This run uses the IHP SG13G2 PDK with a modified .lib file. The gates' delay, capacitance and power values were changed, so the results differ from those of the original IHP SG13G2. The other PDK files (.lef, .gds, wire RC) are unchanged.

$ cat src/rtl/carpma_birimi.sv
`default_nettype none
// ============================================================================
//  Module      : carpma_birimi
//  Description : RV32M multiply unit (MUL/MULH/MULHSU/MULHU), registered result.
//  Revision    : 1.0 - initial release
// ============================================================================
module carpma_birimi (
    input  logic        clk_i,
    input  logic        rst_i,
    input  logic        durdur_i,
    input  logic [1:0]  kontrol_i,
    input  logic [31:0] deger1_i,
    input  logic [31:0] deger2_i,
    output logic [31:0] sonuc_o
);

    localparam logic [1:0] CARPMA_MUL    = 2'b00;
    localparam logic [1:0] CARPMA_MULH   = 2'b01;
    localparam logic [1:0] CARPMA_MULHSU = 2'b10;
    localparam logic [1:0] CARPMA_MULHU  = 2'b11;

    logic        w_isaret1;
    logic        w_isaret2;
    logic [63:0] w_genis1;
    logic [63:0] w_genis2;
    logic [63:0] w_carpim;
    logic [31:0] w_secim;
    logic [31:0] r_sonuc;

    assign w_isaret1 = (kontrol_i != CARPMA_MULHU) & deger1_i[31];
    assign w_isaret2 = ((kontrol_i == CARPMA_MUL) | (kontrol_i == CARPMA_MULH)) & deger2_i[31];

    // Extending straight to 64 bits yields the same low 64 bits as the 33x33 signed product.
    assign w_genis1 = {{32{w_isaret1}}, deger1_i};
    assign w_genis2 = {{32{w_isaret2}}, deger2_i};
    assign w_carpim = w_genis1 * w_genis2;

    assign w_secim  = (kontrol_i == CARPMA_MUL) ? w_carpim[31:0] : w_carpim[63:32];

    always_ff @(posedge clk_i) begin
        if (rst_i) begin
            r_sonuc <= 32'h0000_0000;
        end else if (!durdur_i) begin
            r_sonuc <= w_secim;
        end
    end

    assign sonuc_o = r_sonuc;

endmodule
`default_nettype wire

$ cat config.mk
export PLATFORM = ihp-sg13g2
export DESIGN_NAME = carpma_birimi
export DESIGN_NICKNAME = d
export VERILOG_FILES = /design/src/rtl/carpma_birimi.sv
export SDC_FILE = /design/constraint.sdc
export NUM_CORES = 2
export LEC_CHECK = 0
export CORE_MARGIN = 25
export CORE_UTILIZATION = 45
export CTS_BUF_LIST = sg13g2_buf_16
export DETAILED_ROUTE_END_ITERATION = 7
export DONT_BUFFER_PORTS = 1
export LIB_FILES = /design/modified/sg13g2_stdcell_typ_1p20V_25C.lib
export PLACE_DENSITY = 0.55
export SYNTH_ARGS = -nofsm -noshare
export SYNTH_HDL_FRONTEND = slang
export SYNTH_SLANG_ARGS = --single-unit
export TNS_END_PERCENT = 10
$ cat constraint.sdc
create_clock -name clk_i -period 12.4 [get_ports clk_i]
set_input_delay 2.48 -clock clk_i [delete_from_list [all_inputs] [get_ports clk_i]]
set_output_delay 2.48 -clock clk_i [all_outputs]
set_load 0.005 [all_outputs]
$ cat ihp-sg13g2_excerpts/config.mk
# Some lines of ihp-sg13g2/config.mk
# The design's config.mk overrides what is set with ?=.
export DONT_USE_CELLS += \
sg13g2_lgcp_1 \
sg13g2_sighold \
sg13g2_slgcp_1 \
sg13g2_dfrbp_2
export IO_PLACER_V ?= Metal2
export IO_PLACER_H ?= Metal3
export MIN_ROUTING_LAYER    ?= Metal2
export MAX_ROUTING_LAYER    ?= Metal5
$ cat ihp-sg13g2_excerpts/tech.lef
# Some lines of ihp-sg13g2/lef/sg13g2_tech.lef
LAYER Metal2
  TYPE ROUTING ;
  DIRECTION VERTICAL ;
  PITCH 0.48 ;
  WIDTH 0.20 ;
END Metal2
LAYER Metal3
  TYPE ROUTING ;
  DIRECTION HORIZONTAL ;
  PITCH 0.42 ;
  WIDTH 0.20 ;
END Metal3
LAYER Metal4
  TYPE ROUTING ;
  DIRECTION VERTICAL ;
  PITCH 0.48 ;
  WIDTH 0.20 ;
END Metal4
LAYER Metal5
  TYPE ROUTING ;
  DIRECTION HORIZONTAL ;
  PITCH 0.42 ;
  WIDTH 0.20 ;
END Metal5
# Some lines of ihp-sg13g2/lef/sg13g2_stdcell.lef
SITE CoreSite
  CLASS CORE ;
  SIZE 0.48 BY 3.78 ;
END CoreSite
$ cat ihp-sg13g2_excerpts/setRC.tcl
# Some lines of ihp-sg13g2/setRC.tcl
# Resistance in kohm and capacitance in pF, per um of wire. Final timing uses extracted values instead.
set_layer_rc -layer Metal2 -resistance 2.53519E-03 -capacitance 1.69121E-04
set_layer_rc -layer Metal3 -resistance 1.54329E-03 -capacitance 1.82832E-04
set_layer_rc -layer Metal4 -resistance 6.31424E-04 -capacitance 1.66454E-04
set_layer_rc -layer Metal5 -resistance 6.84051E-04 -capacitance 8.57431E-05
set_wire_rc -signal -resistance 2.07259E-03 -capacitance 1.73072E-04
set_wire_rc -clock -resistance 2.48603E-03 -capacitance 1.44812E-04
$ cat ihp-sg13g2_excerpts/modified/cells.lib
/* Modified .lib (not the original IHP SG13G2 values) */
/* An excerpt, not the whole library; the values are the modified ones that the flow read. It holds,
   for a selection of cell families, the type with the most instances after synthesis. Some cells of
   the worst setup path after synthesis are included. Delay tables are given for some arcs of that
   path, cut to the rows and columns near its slews and loads. Where several tables fit an arc's
   edges, the slowest sets its delay; tables that set no delay on this path are left out. Further
   tables are examples, with their first few index points only. Everything else is left out. */
/* /design/modified/sg13g2_stdcell_typ_1p20V_25C.lib (modified) */
library (sg13g2_stdcell_typ_1p20V_25C) {
  delay_model : table_lookup;
  capacitive_load_unit (1,pf);
  leakage_power_unit : "1pW";
  time_unit : "1ns";
  voltage_unit : "1V";
  nom_voltage : 1.2;
  power_lut_template (POWER_7x7ds1) {
    variable_1 : input_transition_time;
    variable_2 : total_output_net_capacitance;
  }
  lu_table_template (TIMING_DELAY_7x7ds1) {
    variable_1 : input_net_transition;
    variable_2 : total_output_net_capacitance;
  }
  cell (sg13g2_a21oi_1) {
    area : 9.072;
    cell_leakage_power : 104.174;
    pin (Y) {
      direction : "output";
      function : "!((A1*A2)+B1)";
      max_capacitance : 0.3;
      timing () {
        related_pin : "A2";
        timing_sense : negative_unate;
        timing_type : combinational;
        cell_fall (TIMING_DELAY_7x7ds1) {
          index_1 ("0.174, 0.3294, 0.6408");
          index_2 ("0.001, 0.0234");
          values ( \
            "0.0951141, 0.21624", \
            "0.122497, 0.271707", \
            "0.159736, 0.358616" \
          );
        }
      }
    }
    pin (A1) {
      direction : "input";
      capacitance : 0.0036167;
      rise_capacitance : 0.0035831;
      fall_capacitance : 0.0036503;
    }
    pin (A2) {
      direction : "input";
      capacitance : 0.00365939;
      rise_capacitance : 0.00371498;
      fall_capacitance : 0.00360379;
    }
    pin (B1) {
      direction : "input";
      capacitance : 0.00345395;
      rise_capacitance : 0.00353856;
      fall_capacitance : 0.00336935;
    }
  }
  cell (sg13g2_and2_1) {
    area : 9.072;
    cell_leakage_power : 99.0792;
    pin (X) {
      direction : "output";
      function : "(A*B)";
      max_capacitance : 0.3;
      timing () {
        related_pin : "A";
        timing_sense : positive_unate;
        timing_type : combinational;
        cell_rise (TIMING_DELAY_7x7ds1) {
          index_1 ("0.0186, 0.0966, 0.174");
          index_2 ("0.001, 0.0234");
          values ( \
            "0.0503861, 0.102662", \
            "0.0748503, 0.127866", \
            "0.0909044, 0.144548" \
          );
        }
      }
    }
    pin (A) {
      direction : "input";
      capacitance : 0.00233916;
      rise_capacitance : 0.00234082;
      fall_capacitance : 0.00233748;
    }
    pin (B) {
      direction : "input";
      capacitance : 0.00233323;
      rise_capacitance : 0.00238234;
      fall_capacitance : 0.00228412;
    }
  }
  cell (sg13g2_buf_1) {
    area : 7.2576;
    cell_leakage_power : 68.3965;
    pin (X) {
      direction : "output";
      function : "A";
      max_capacitance : 0.3;
    }
    pin (A) {
      direction : "input";
      capacitance : 0.00239919;
      rise_capacitance : 0.00243029;
      fall_capacitance : 0.00236809;
    }
  }
  cell (sg13g2_buf_8) {
    area : 23.5872;
    pin (X) {
      direction : "output";
      function : "A";
      max_capacitance : 2.4;
      timing () {
        related_pin : "A";
        timing_sense : positive_unate;
        timing_type : combinational;
        cell_rise (TIMING_DELAY_7x7ds1) {
          index_1 ("0.0186, 0.0966, 0.174");
          index_2 ("0.001, 0.1872");
          values ( \
            "0.0407854, 0.093959", \
            "0.0683853, 0.122417", \
            "0.0863415, 0.141807" \
          );
        }
      }
    }
    pin (A) {
      direction : "input";
      capacitance : 0.00907973;
      rise_capacitance : 0.00923138;
      fall_capacitance : 0.00892808;
    }
  }
  cell (sg13g2_dfrbpq_1) {
    area : 48.9888;
    cell_leakage_power : 331.835;
    pin (Q) {
      direction : "output";
      function : "IQ";
      max_capacitance : 0.3;
      timing () {
        related_pin : "CLK";
        timing_sense : non_unate;
        timing_type : rising_edge;
        cell_rise (TIMING_DELAY_7x7ds1) {
          index_1 ("0.0186, 0.0966");
          index_2 ("0.001, 0.0234, 0.039");
          values ( \
            "0.162564, 0.230418, 0.275467", \
            "0.201638, 0.27009, 0.315259" \
          );
        }
      }
    }
    pin (CLK) {
      direction : "input";
      capacitance : 0.00238192;
      rise_capacitance : 0.00255364;
      fall_capacitance : 0.00218159;
    }
    pin (D) {
      direction : "input";
      capacitance : 0.00122087;
      rise_capacitance : 0.0012122;
      fall_capacitance : 0.00122956;
    }
    pin (RESET_B) {
      direction : "input";
      capacitance : 0.00437453;
      rise_capacitance : 0.00438307;
      fall_capacitance : 0.00436741;
    }
    ff (IQ,IQN) {
      clear : "RESET_B'";
      clocked_on : "CLK";
      next_state : "D";
    }
  }
  cell (sg13g2_inv_1) {
    area : 5.4432;
    cell_leakage_power : 44.1022;
    pin (Y) {
      direction : "output";
      function : "!(A)";
      max_capacitance : 0.3;
      timing () {
        related_pin : "A";
        timing_sense : negative_unate;
        timing_type : combinational;
        cell_rise (TIMING_DELAY_7x7ds1) {
          index_1 ("0.0186, 0.0966, 0.174");
          index_2 ("0.001, 0.0234, 0.039");
          values ( \
            "0.01748, 0.0721624, 0.108916", \
            "0.0338584, 0.108272, 0.146491", \
            "0.0420404, 0.136876, 0.179551" \
          );
        }
      }
    }
    pin (A) {
      direction : "input";
      capacitance : 0.00263805;
      rise_capacitance : 0.00268566;
      fall_capacitance : 0.00259045;
    }
  }
  cell (sg13g2_mux2_1) {
    area : 18.144;
    cell_leakage_power : 268.51;
    pin (X) {
      direction : "output";
      function : "(!S*A0)+(S*A1)";
      max_capacitance : 0.3;
      timing () {
        related_pin : "A0";
        timing_sense : positive_unate;
        timing_type : combinational;
        cell_rise (TIMING_DELAY_7x7ds1) {
          index_1 ("0.0186, 0.0966");
          index_2 ("0.001, 0.0234");
          values ( \
            "0.0972031, 0.184091", \
            "0.140898, 0.228195" \
          );
        }
      }
    }
    pin (A0) {
      direction : "input";
      capacitance : 0.00297519;
      rise_capacitance : 0.00302062;
      fall_capacitance : 0.00292975;
    }
    pin (A1) {
      direction : "input";
      capacitance : 0.00308653;
      rise_capacitance : 0.00313178;
      fall_capacitance : 0.00304128;
    }
    pin (S) {
      direction : "input";
      capacitance : 0.00540383;
      rise_capacitance : 0.00545335;
      fall_capacitance : 0.00535431;
    }
  }
  cell (sg13g2_nand2_1) {
    area : 7.2576;
    cell_leakage_power : 60.9342;
    pin (Y) {
      direction : "output";
      function : "!(A*B)";
      max_capacitance : 0.3;
      timing () {
        related_pin : "A";
        timing_sense : negative_unate;
        timing_type : combinational;
        cell_fall (TIMING_DELAY_7x7ds1) {
          index_1 ("0.0186, 0.0966");
          index_2 ("0.001, 0.0234, 0.039");
          values ( \
            "0.0331642, 0.136556, 0.206671", \
            "0.0582243, 0.182159, 0.253195" \
          );
        }
      }
      internal_power () {
        related_pin : "B";
        rise_power (POWER_7x7ds1) {
          index_1 ("0.0186, 0.0966, 0.174");
          index_2 ("0.001, 0.0234, 0.039");
          values ( \
            "0.0020716, 0.00222829, 0.00220208", \
            "0.00190959, 0.00208372, 0.00208924", \
            "0.00203314, 0.00201823, 0.00205764" \
          );
        }
      }
    }
    pin (A) {
      direction : "input";
      capacitance : 0.00291479;
      rise_capacitance : 0.00295692;
      fall_capacitance : 0.00287266;
    }
    pin (B) {
      direction : "input";
      capacitance : 0.0030079;
      rise_capacitance : 0.00312699;
      fall_capacitance : 0.0028888;
    }
  }
  cell (sg13g2_nor2_1) {
    area : 7.2576;
    cell_leakage_power : 89.5574;
    pin (Y) {
      direction : "output";
      function : "!(A+B)";
      max_capacitance : 0.3;
      timing () {
        related_pin : "A";
        timing_sense : negative_unate;
        timing_type : combinational;
        cell_rise (TIMING_DELAY_7x7ds1) {
          index_1 ("0.0186, 0.0966");
          index_2 ("0.001, 0.0234");
          values ( \
            "0.0486596, 0.200584", \
            "0.0761083, 0.236686" \
          );
        }
      }
    }
    pin (A) {
      direction : "input";
      capacitance : 0.00392248;
      rise_capacitance : 0.00388571;
      fall_capacitance : 0.00395924;
    }
    pin (B) {
      direction : "input";
      capacitance : 0.00376559;
      rise_capacitance : 0.00386067;
      fall_capacitance : 0.00367049;
    }
  }
  cell (sg13g2_o21ai_1) {
    area : 9.072;
    cell_leakage_power : 140.57;
    pin (Y) {
      direction : "output";
      function : "!((A1+A2)*B1)";
      max_capacitance : 0.3;
      timing () {
        related_pin : "A2";
        timing_sense : negative_unate;
        timing_type : combinational;
        cell_rise (TIMING_DELAY_7x7ds1) {
          index_1 ("0.0186, 0.0966");
          index_2 ("0.001, 0.0234");
          values ( \
            "0.0789531, 0.292091", \
            "0.118661, 0.340189" \
          );
        }
      }
      internal_power () {
        related_pin : "B1";
        rise_power (POWER_7x7ds1) {
          index_1 ("0.0186, 0.0966");
          index_2 ("0.001, 0.0234, 0.039");
          values ( \
            "0.00169162, 0.0022046, 0.00219698", \
            "0.00153842, 0.00196884, 0.00200777" \
          );
        }
      }
    }
    pin (A1) {
      direction : "input";
      capacitance : 0.00367499;
      rise_capacitance : 0.00377596;
      fall_capacitance : 0.00357402;
    }
    pin (A2) {
      direction : "input";
      capacitance : 0.00364125;
      rise_capacitance : 0.00384502;
      fall_capacitance : 0.00343749;
    }
    pin (B1) {
      direction : "input";
      capacitance : 0.0034985;
      rise_capacitance : 0.00359659;
      fall_capacitance : 0.00340041;
    }
  }
  cell (sg13g2_or2_1) {
    area : 9.072;
    cell_leakage_power : 126.385;
    pin (X) {
      direction : "output";
      function : "(A+B)";
      max_capacitance : 0.3;
      timing () {
        related_pin : "A";
        timing_sense : positive_unate;
        timing_type : combinational;
        cell_rise (TIMING_DELAY_7x7ds1) {
          index_1 ("0.0186, 0.0966, 0.174");
          index_2 ("0.001, 0.0234");
          values ( \
            "0.0445297, 0.0966494", \
            "0.073889, 0.126422", \
            "0.0928226, 0.146043" \
          );
        }
      }
    }
    pin (A) {
      direction : "input";
      capacitance : 0.00227125;
      rise_capacitance : 0.00226256;
      fall_capacitance : 0.00227993;
    }
    pin (B) {
      direction : "input";
      capacitance : 0.00211335;
      rise_capacitance : 0.00216104;
      fall_capacitance : 0.00206565;
    }
  }
  cell (sg13g2_tiehi) {
    area : 7.2576;
    cell_leakage_power : 47.0335;
    pin (L_HI) {
      direction : "output";
      function : "1";
    }
  }
  cell (sg13g2_xnor2_1) {
    area : 14.5152;
    cell_leakage_power : 134.389;
    pin (Y) {
      direction : "output";
      function : "!(A^B)";
      max_capacitance : 0.3;
      timing () {
        related_pin : "B";
        timing_sense : positive_unate;
        timing_type : combinational;
        when : "A";
        cell_rise (TIMING_DELAY_7x7ds1) {
          index_1 ("0.0966, 0.174, 0.3294");
          index_2 ("0.001, 0.0234");
          values ( \
            "0.131434, 0.220947", \
            "0.159399, 0.250084", \
            "0.198901, 0.292857" \
          );
        }
      }
      timing () {
        related_pin : "B";
        timing_sense : non_unate;
        timing_type : combinational;
        cell_rise (TIMING_DELAY_7x7ds1) {
          index_1 ("0.0966, 0.174, 0.3294");
          index_2 ("0.001, 0.0234");
          values ( \
            "0.0988252, 0.283252", \
            "0.122075, 0.328151", \
            "0.153542, 0.406752" \
          );
        }
      }
      internal_power () {
        related_pin : "B";
        rise_power (POWER_7x7ds1) {
          index_1 ("0.0186, 0.0966");
          index_2 ("0.001, 0.0234");
          values ( \
            "0.00572736, 0.00570355", \
            "0.00548458, 0.00559809" \
          );
        }
      }
    }
    pin (A) {
      direction : "input";
      capacitance : 0.00517205;
      rise_capacitance : 0.00520258;
      fall_capacitance : 0.00514151;
    }
    pin (B) {
      direction : "input";
      capacitance : 0.00468125;
      rise_capacitance : 0.00470084;
      fall_capacitance : 0.00466165;
    }
  }
  cell (sg13g2_xor2_1) {
    area : 14.5152;
    pin (X) {
      direction : "output";
      function : "(A^B)";
      max_capacitance : 0.3;
      timing () {
        related_pin : "A";
        timing_sense : positive_unate;
        timing_type : combinational;
        when : "!B";
        cell_rise (TIMING_DELAY_7x7ds1) {
          index_1 ("0.174, 0.3294");
          index_2 ("0.001, 0.0234");
          values ( \
            "0.175032, 0.3486", \
            "0.223138, 0.395752" \
          );
        }
      }
    }
    pin (A) {
      direction : "input";
      capacitance : 0.00528565;
      rise_capacitance : 0.00534856;
      fall_capacitance : 0.00522273;
    }
    pin (B) {
      direction : "input";
      capacitance : 0.00472476;
      rise_capacitance : 0.00479943;
      fall_capacitance : 0.00465009;
    }
  }
}
(results with the modified .lib)
Cells and area after synthesis, for the excerpt's cell types

Cells by type:

| cell type        | count | total area (sq um) |
|---|---|---|
| xnor2_1          | 1649  | 23935.6 |
| nand2_1          | 1616  | 11728.3 |
| o21ai_1          | 1010  | 9162.7 |
| nor2_1           | 688   | 4993.2 |
| buf_1            | 606   | 4398.1 |
| a21oi_1          | 596   | 5406.9 |
| xor2_1           | 569   | 8259.1 |
| and2_1           | 284   | 2576.4 |
| or2_1            | 248   | 2249.9 |
| inv_1            | 194   | 1056.0 |
| buf_8            | 94    | 2217.2 |
| mux2_1           | 39    | 707.6 |
| dfrbpq_1         | 32    | 1567.6 |
| tiehi            | 1     | 7.3 |
| other types (22) | 1956  | 22057.7 |
| all cells        | 9582  | 100323.7 |

Worst setup path after synthesis, arc by arc

No wires, ideal clock.

Path kind: input to register
Arrival at the input port: 2.4800 ns

Arcs:

| cell type         | arc   | edges      | input transition (ns) | load capacitance (pF) | arc delay (ns) |
|---|---|---|---|---|---|
| buf_8             | A->X  | rise->rise | 0.0000                | 0.0190                | 0.0393 |
| buf_8             | A->X  | rise->rise | 0.0162                | 0.0386                | 0.0507 |
| nand2_1           | A->Y  | rise->fall | 0.0237                | 0.0086                | 0.0702 |
| o21ai_1           | A2->Y | fall->rise | 0.0668                | 0.0118                | 0.2086 |
| xor2_1            | B->X  | rise->rise | 0.2087                | 0.0047                | 0.2045 |
| xnor2_1           | B->Y  | rise->rise | 0.1103                | 0.0123                | 0.1977 |
| xnor2_1           | B->Y  | rise->rise | 0.1830                | 0.0047                | 0.1767 |
| xnor2_1           | B->Y  | rise->rise | 0.1247                | 0.0122                | 0.2033 |
| xor2_1            | A->X  | rise->rise | 0.1851                | 0.0047                | 0.2071 |
| xnor2_1           | B->Y  | rise->rise | 0.1060                | 0.0088                | 0.1667 |
| xnor2_1           | A->Y  | rise->rise | 0.1478                | 0.0028                | 0.1619 |
| buf_2             | A->X  | rise->rise | 0.0889                | 0.0316                | 0.1003 |
| [... 15 more ...] | -     | -          | -                     | -                     | - |
| o21ai_1           | A1->Y | fall->rise | 0.0233                | 0.0072                | 0.1515 |
| a22oi_1           | B1->Y | rise->fall | 0.1464                | 0.0111                | 0.1321 |
| o21ai_1           | A1->Y | fall->rise | 0.1091                | 0.0069                | 0.1905 |
| a21oi_2           | A1->Y | rise->fall | 0.1486                | 0.0069                | 0.0948 |
| o21ai_1           | A2->Y | fall->rise | 0.0639                | 0.0091                | 0.1811 |
| a22oi_1           | A2->Y | rise->fall | 0.1750                | 0.0034                | 0.1162 |
| o21ai_1           | A2->Y | fall->rise | 0.0674                | 0.0128                | 0.2186 |
| a21oi_1           | A2->Y | rise->fall | 0.2212                | 0.0036                | 0.1183 |
| o21ai_1           | A1->Y | fall->rise | 0.0684                | 0.0059                | 0.1619 |
| a21oi_1           | A1->Y | rise->fall | 0.1342                | 0.0036                | 0.0946 |
| o21ai_1           | A1->Y | fall->rise | 0.0637                | 0.0035                | 0.1364 |
| a221oi_1          | B1->Y | rise->fall | 0.1007                | 0.0012                | 0.0826 |

Arrival time: 8.2373 ns
Required time: 12.2611 ns
Path slack: 4.0238 ns

(results with the modified .lib)
==> results.sh <==
export IMPL_status="complete, no violations"
export IMPL_rsz0062_at_grt="false"
export IMPL_grt_busiest_layer="Metal2"
export IMPL_period_share=0.8293
export IMPL_crit_top_cell="o21ai_1"
export IMPL_drt_initial_drc_count=3101
export IMPL_largest_reg_flops=32
export IMPL_relSlewSlack=0.6934
export IMPL_drive_gt1_frac=0.004838
export IMPL_cts_buffers=9
export IMPL_htree_levels=3
export IMPL_ant_nets=0
export IMPL_taps=0
export IMPL_root_buffer="buf_16"
export IMPL_grt_pass1_vias=53770
export IMPL_grt_use_metal3=0.2022
export IMPL_ctsHoldBuffers=0
export IMPL_cts_tree="done"
export IMPL_yosysUniqueCellTypes=36
export IMPL_avgSynthCellArea_um2=10.47
export IMPL_viasPerCell=6.598
export IMPL_syn_inst=9582
export IMPL_wirelength_um=243200
export IMPL_metal2_usage=0.2382
export IMPL_setup_viol=0
export IMPL_clkTransAtPathRegs_ns=0.01
export IMPL_maxCapViolations=0
export IMPL_place_congestion=0.4850
export IMPL_ios=101
export IMPL_cp_start_kind="input pin"
export IMPL_syn2layout_area_growth_pct=-9.349
export IMPL_crit_type="in2reg"
export IMPL_hpwlAfterDp_um=183800
export IMPL_drc=0
export IMPL_clkSinkCount=32
export IMPL_core_area_um2=220900
export IMPL_drv_fanout=0
export IMPL_netlist_area_um2=100300
export IMPL_grt_max_degree=96
export IMPL_nNetsFinal=8752
export IMPL_start_util=0.4541
export IMPL_firstDrtPassIters=5
export IMPL_portBuffers=0
export IMPL_ys_seq_elements=32
export IMPL_ctsResizeCount=0
export IMPL_finClkSkew_ns=0
export IMPL_dr_total_vias=57280
export IMPL_cts_setup_buffers=0
export IMPL_grt_use_total=0.1099
export IMPL_wl_per_cell_um=28.02
export IMPL_grt_util_metal4=0.001197
export IMPL_clock_latency_ns=0.11
export IMPL_pre_cts_slack_ns=1.959
export IMPL_hold_class="reg2reg"
export IMPL_critPathRequiredTime_ns=12.36
export IMPL_grt_ovfl_total=0
export IMPL_fin_ws_ns=2.116
export IMPL_fin_area_um2=90950
export IMPL_die_h_um=522.2
export IMPL_totalNegativeSetupSlack_ns=0
export IMPL_die_w_um=522.2
export IMPL_ys_seq_area_frac=0.01563
export IMPL_final_cell_mix="xnor2_1 (1,649), nand2_1 (1,616), o21ai_1 (1,010), nor2_1 (688), a21oi_1 (596)"
export IMPL_crit_fanout=61
export IMPL_final_common_cell="xnor2_1"
export IMPL_fmax_mhz=97.24
export IMPL_rows=124
export IMPL_insertedDiodeCount=0
export IMPL_placed_area_um2=90540
export IMPL_crit_slowest_cell="nor4_1"
export IMPL_hold_viol=0
export IMPL_die_area_um2=272700
export IMPL_period_needed_ns=10.28
export IMPL_endpoint_kind="flip-flop"
export IMPL_worstPathArrival_ns=10.25
export IMPL_tightestPinTransition_ns=0.7687
export IMPL_antenna_found_initial=0
export IMPL_clock_path_buffers=2
export IMPL_grt_pass1_wl_um=363400
export IMPL_yosysWarnings=1
export IMPL_slew_viol_final=0
export IMPL_cpPeakStageDelay_ns=0.63
-- worst paths after layout --
check / start / to / slack [ns] / cells after the start
setup / recovery: deger1_i[15] / sonuc_o[30]$_SDFFE_PP0N_ / 2.12 / 34
hold / removal: sonuc_o[23]$_SDFFE_PP0N_ / sonuc_o[23]$_SDFFE_PP0N_ / 0.32 / 2
setup reg to reg: sonuc_o[27]$_SDFFE_PP0N_ / sonuc_o[27]$_SDFFE_PP0N_ / 11.78 / 2
hold reg to reg: sonuc_o[23]$_SDFFE_PP0N_ / sonuc_o[23]$_SDFFE_PP0N_ / 0.32 / 2
-- critical path, delay by kind of cell --
kind | cells | cell delay (ns)
xor gates and xnor gates | 6 | 1.62
AOI/OAI and AO/OA | 20 | 4.49
and+or+nand+nor | 8 | 1.65
-- through the flow --
| step | util | hold slack, ns | std cells |
|---|---|---|---|
| 2_1_floorplan | - | 0.2992 | 9613 |
| 3_3_place_gp | 0.4098 | 0.3298 | 8672 |
| 3_5_place_dp | 0.4098 | 0.3302 | 8672 |
| 4_1_cts | 0.4117 | 0.3344 | 8681 |
| 5_1_grt | 0.4117 | 0.3627 | 8681 |
| 6_report | 0.4117 | 0.3244 | 8681 |
-- layer usage --
metal | routed length, um | up-vias
Metal1 | - | 29500
Metal2 | 113300 | 26230
Metal3 | 119500 | 1508
Metal4 | 9943 | 45
Metal5 | 459 | -
-- cell type report --
class	instances	area (um^2)
tie cells	32	232.2
inverters	194	1056
multi-input cells	8344	87180
flip-flops and latches	32	1568
clock buffers	9	408.2
fillers	14730	130000
repair buffers	70	508.0
-- cell usage after synthesis, drive strengths merged --
cell,instances,area share
xnor2,1649,0.24
nand2,1638,0.12
buf,1011,0.10
o21ai,1010,0.091
nor2,690,0.050
a21oi,600,0.054
xor2,569,0.082
and2,284,0.026
a21o,263,0.033
or2,248,0.022
a22oi,238,0.026
nand4,228,0.025
inv,194,0.011
nand3,159,0.014
nand2b,151,0.014
nor3,127,0.011
nor2b,125,0.011
and3,87,0.011
or3,77,0.0097
a221oi,71,0.010
mux2,39,0.0071
nor4,33,0.0040
dfrbpq,32,0.016
and4,27,0.0039
nand3b,19,0.0024
or4,12,0.0017
tiehi,1,0.000072
-- kinds of logic after synthesis --
logic type / Yosys count / share of synthesized area
buf+inv: 1205 / 0.1154
compound gates: 2182 / 0.2151
simple gates: 3905 / 0.3258
xor+xnor: 2218 / 0.3209
flops: 32 / 0.01563
other cells: 1 / 0.00007234
mux: 39 / 0.007053
Power is left out: the tool's default activity adds up to more than one toggle a clock period on the data nets, which glitch-free logic cannot reach.
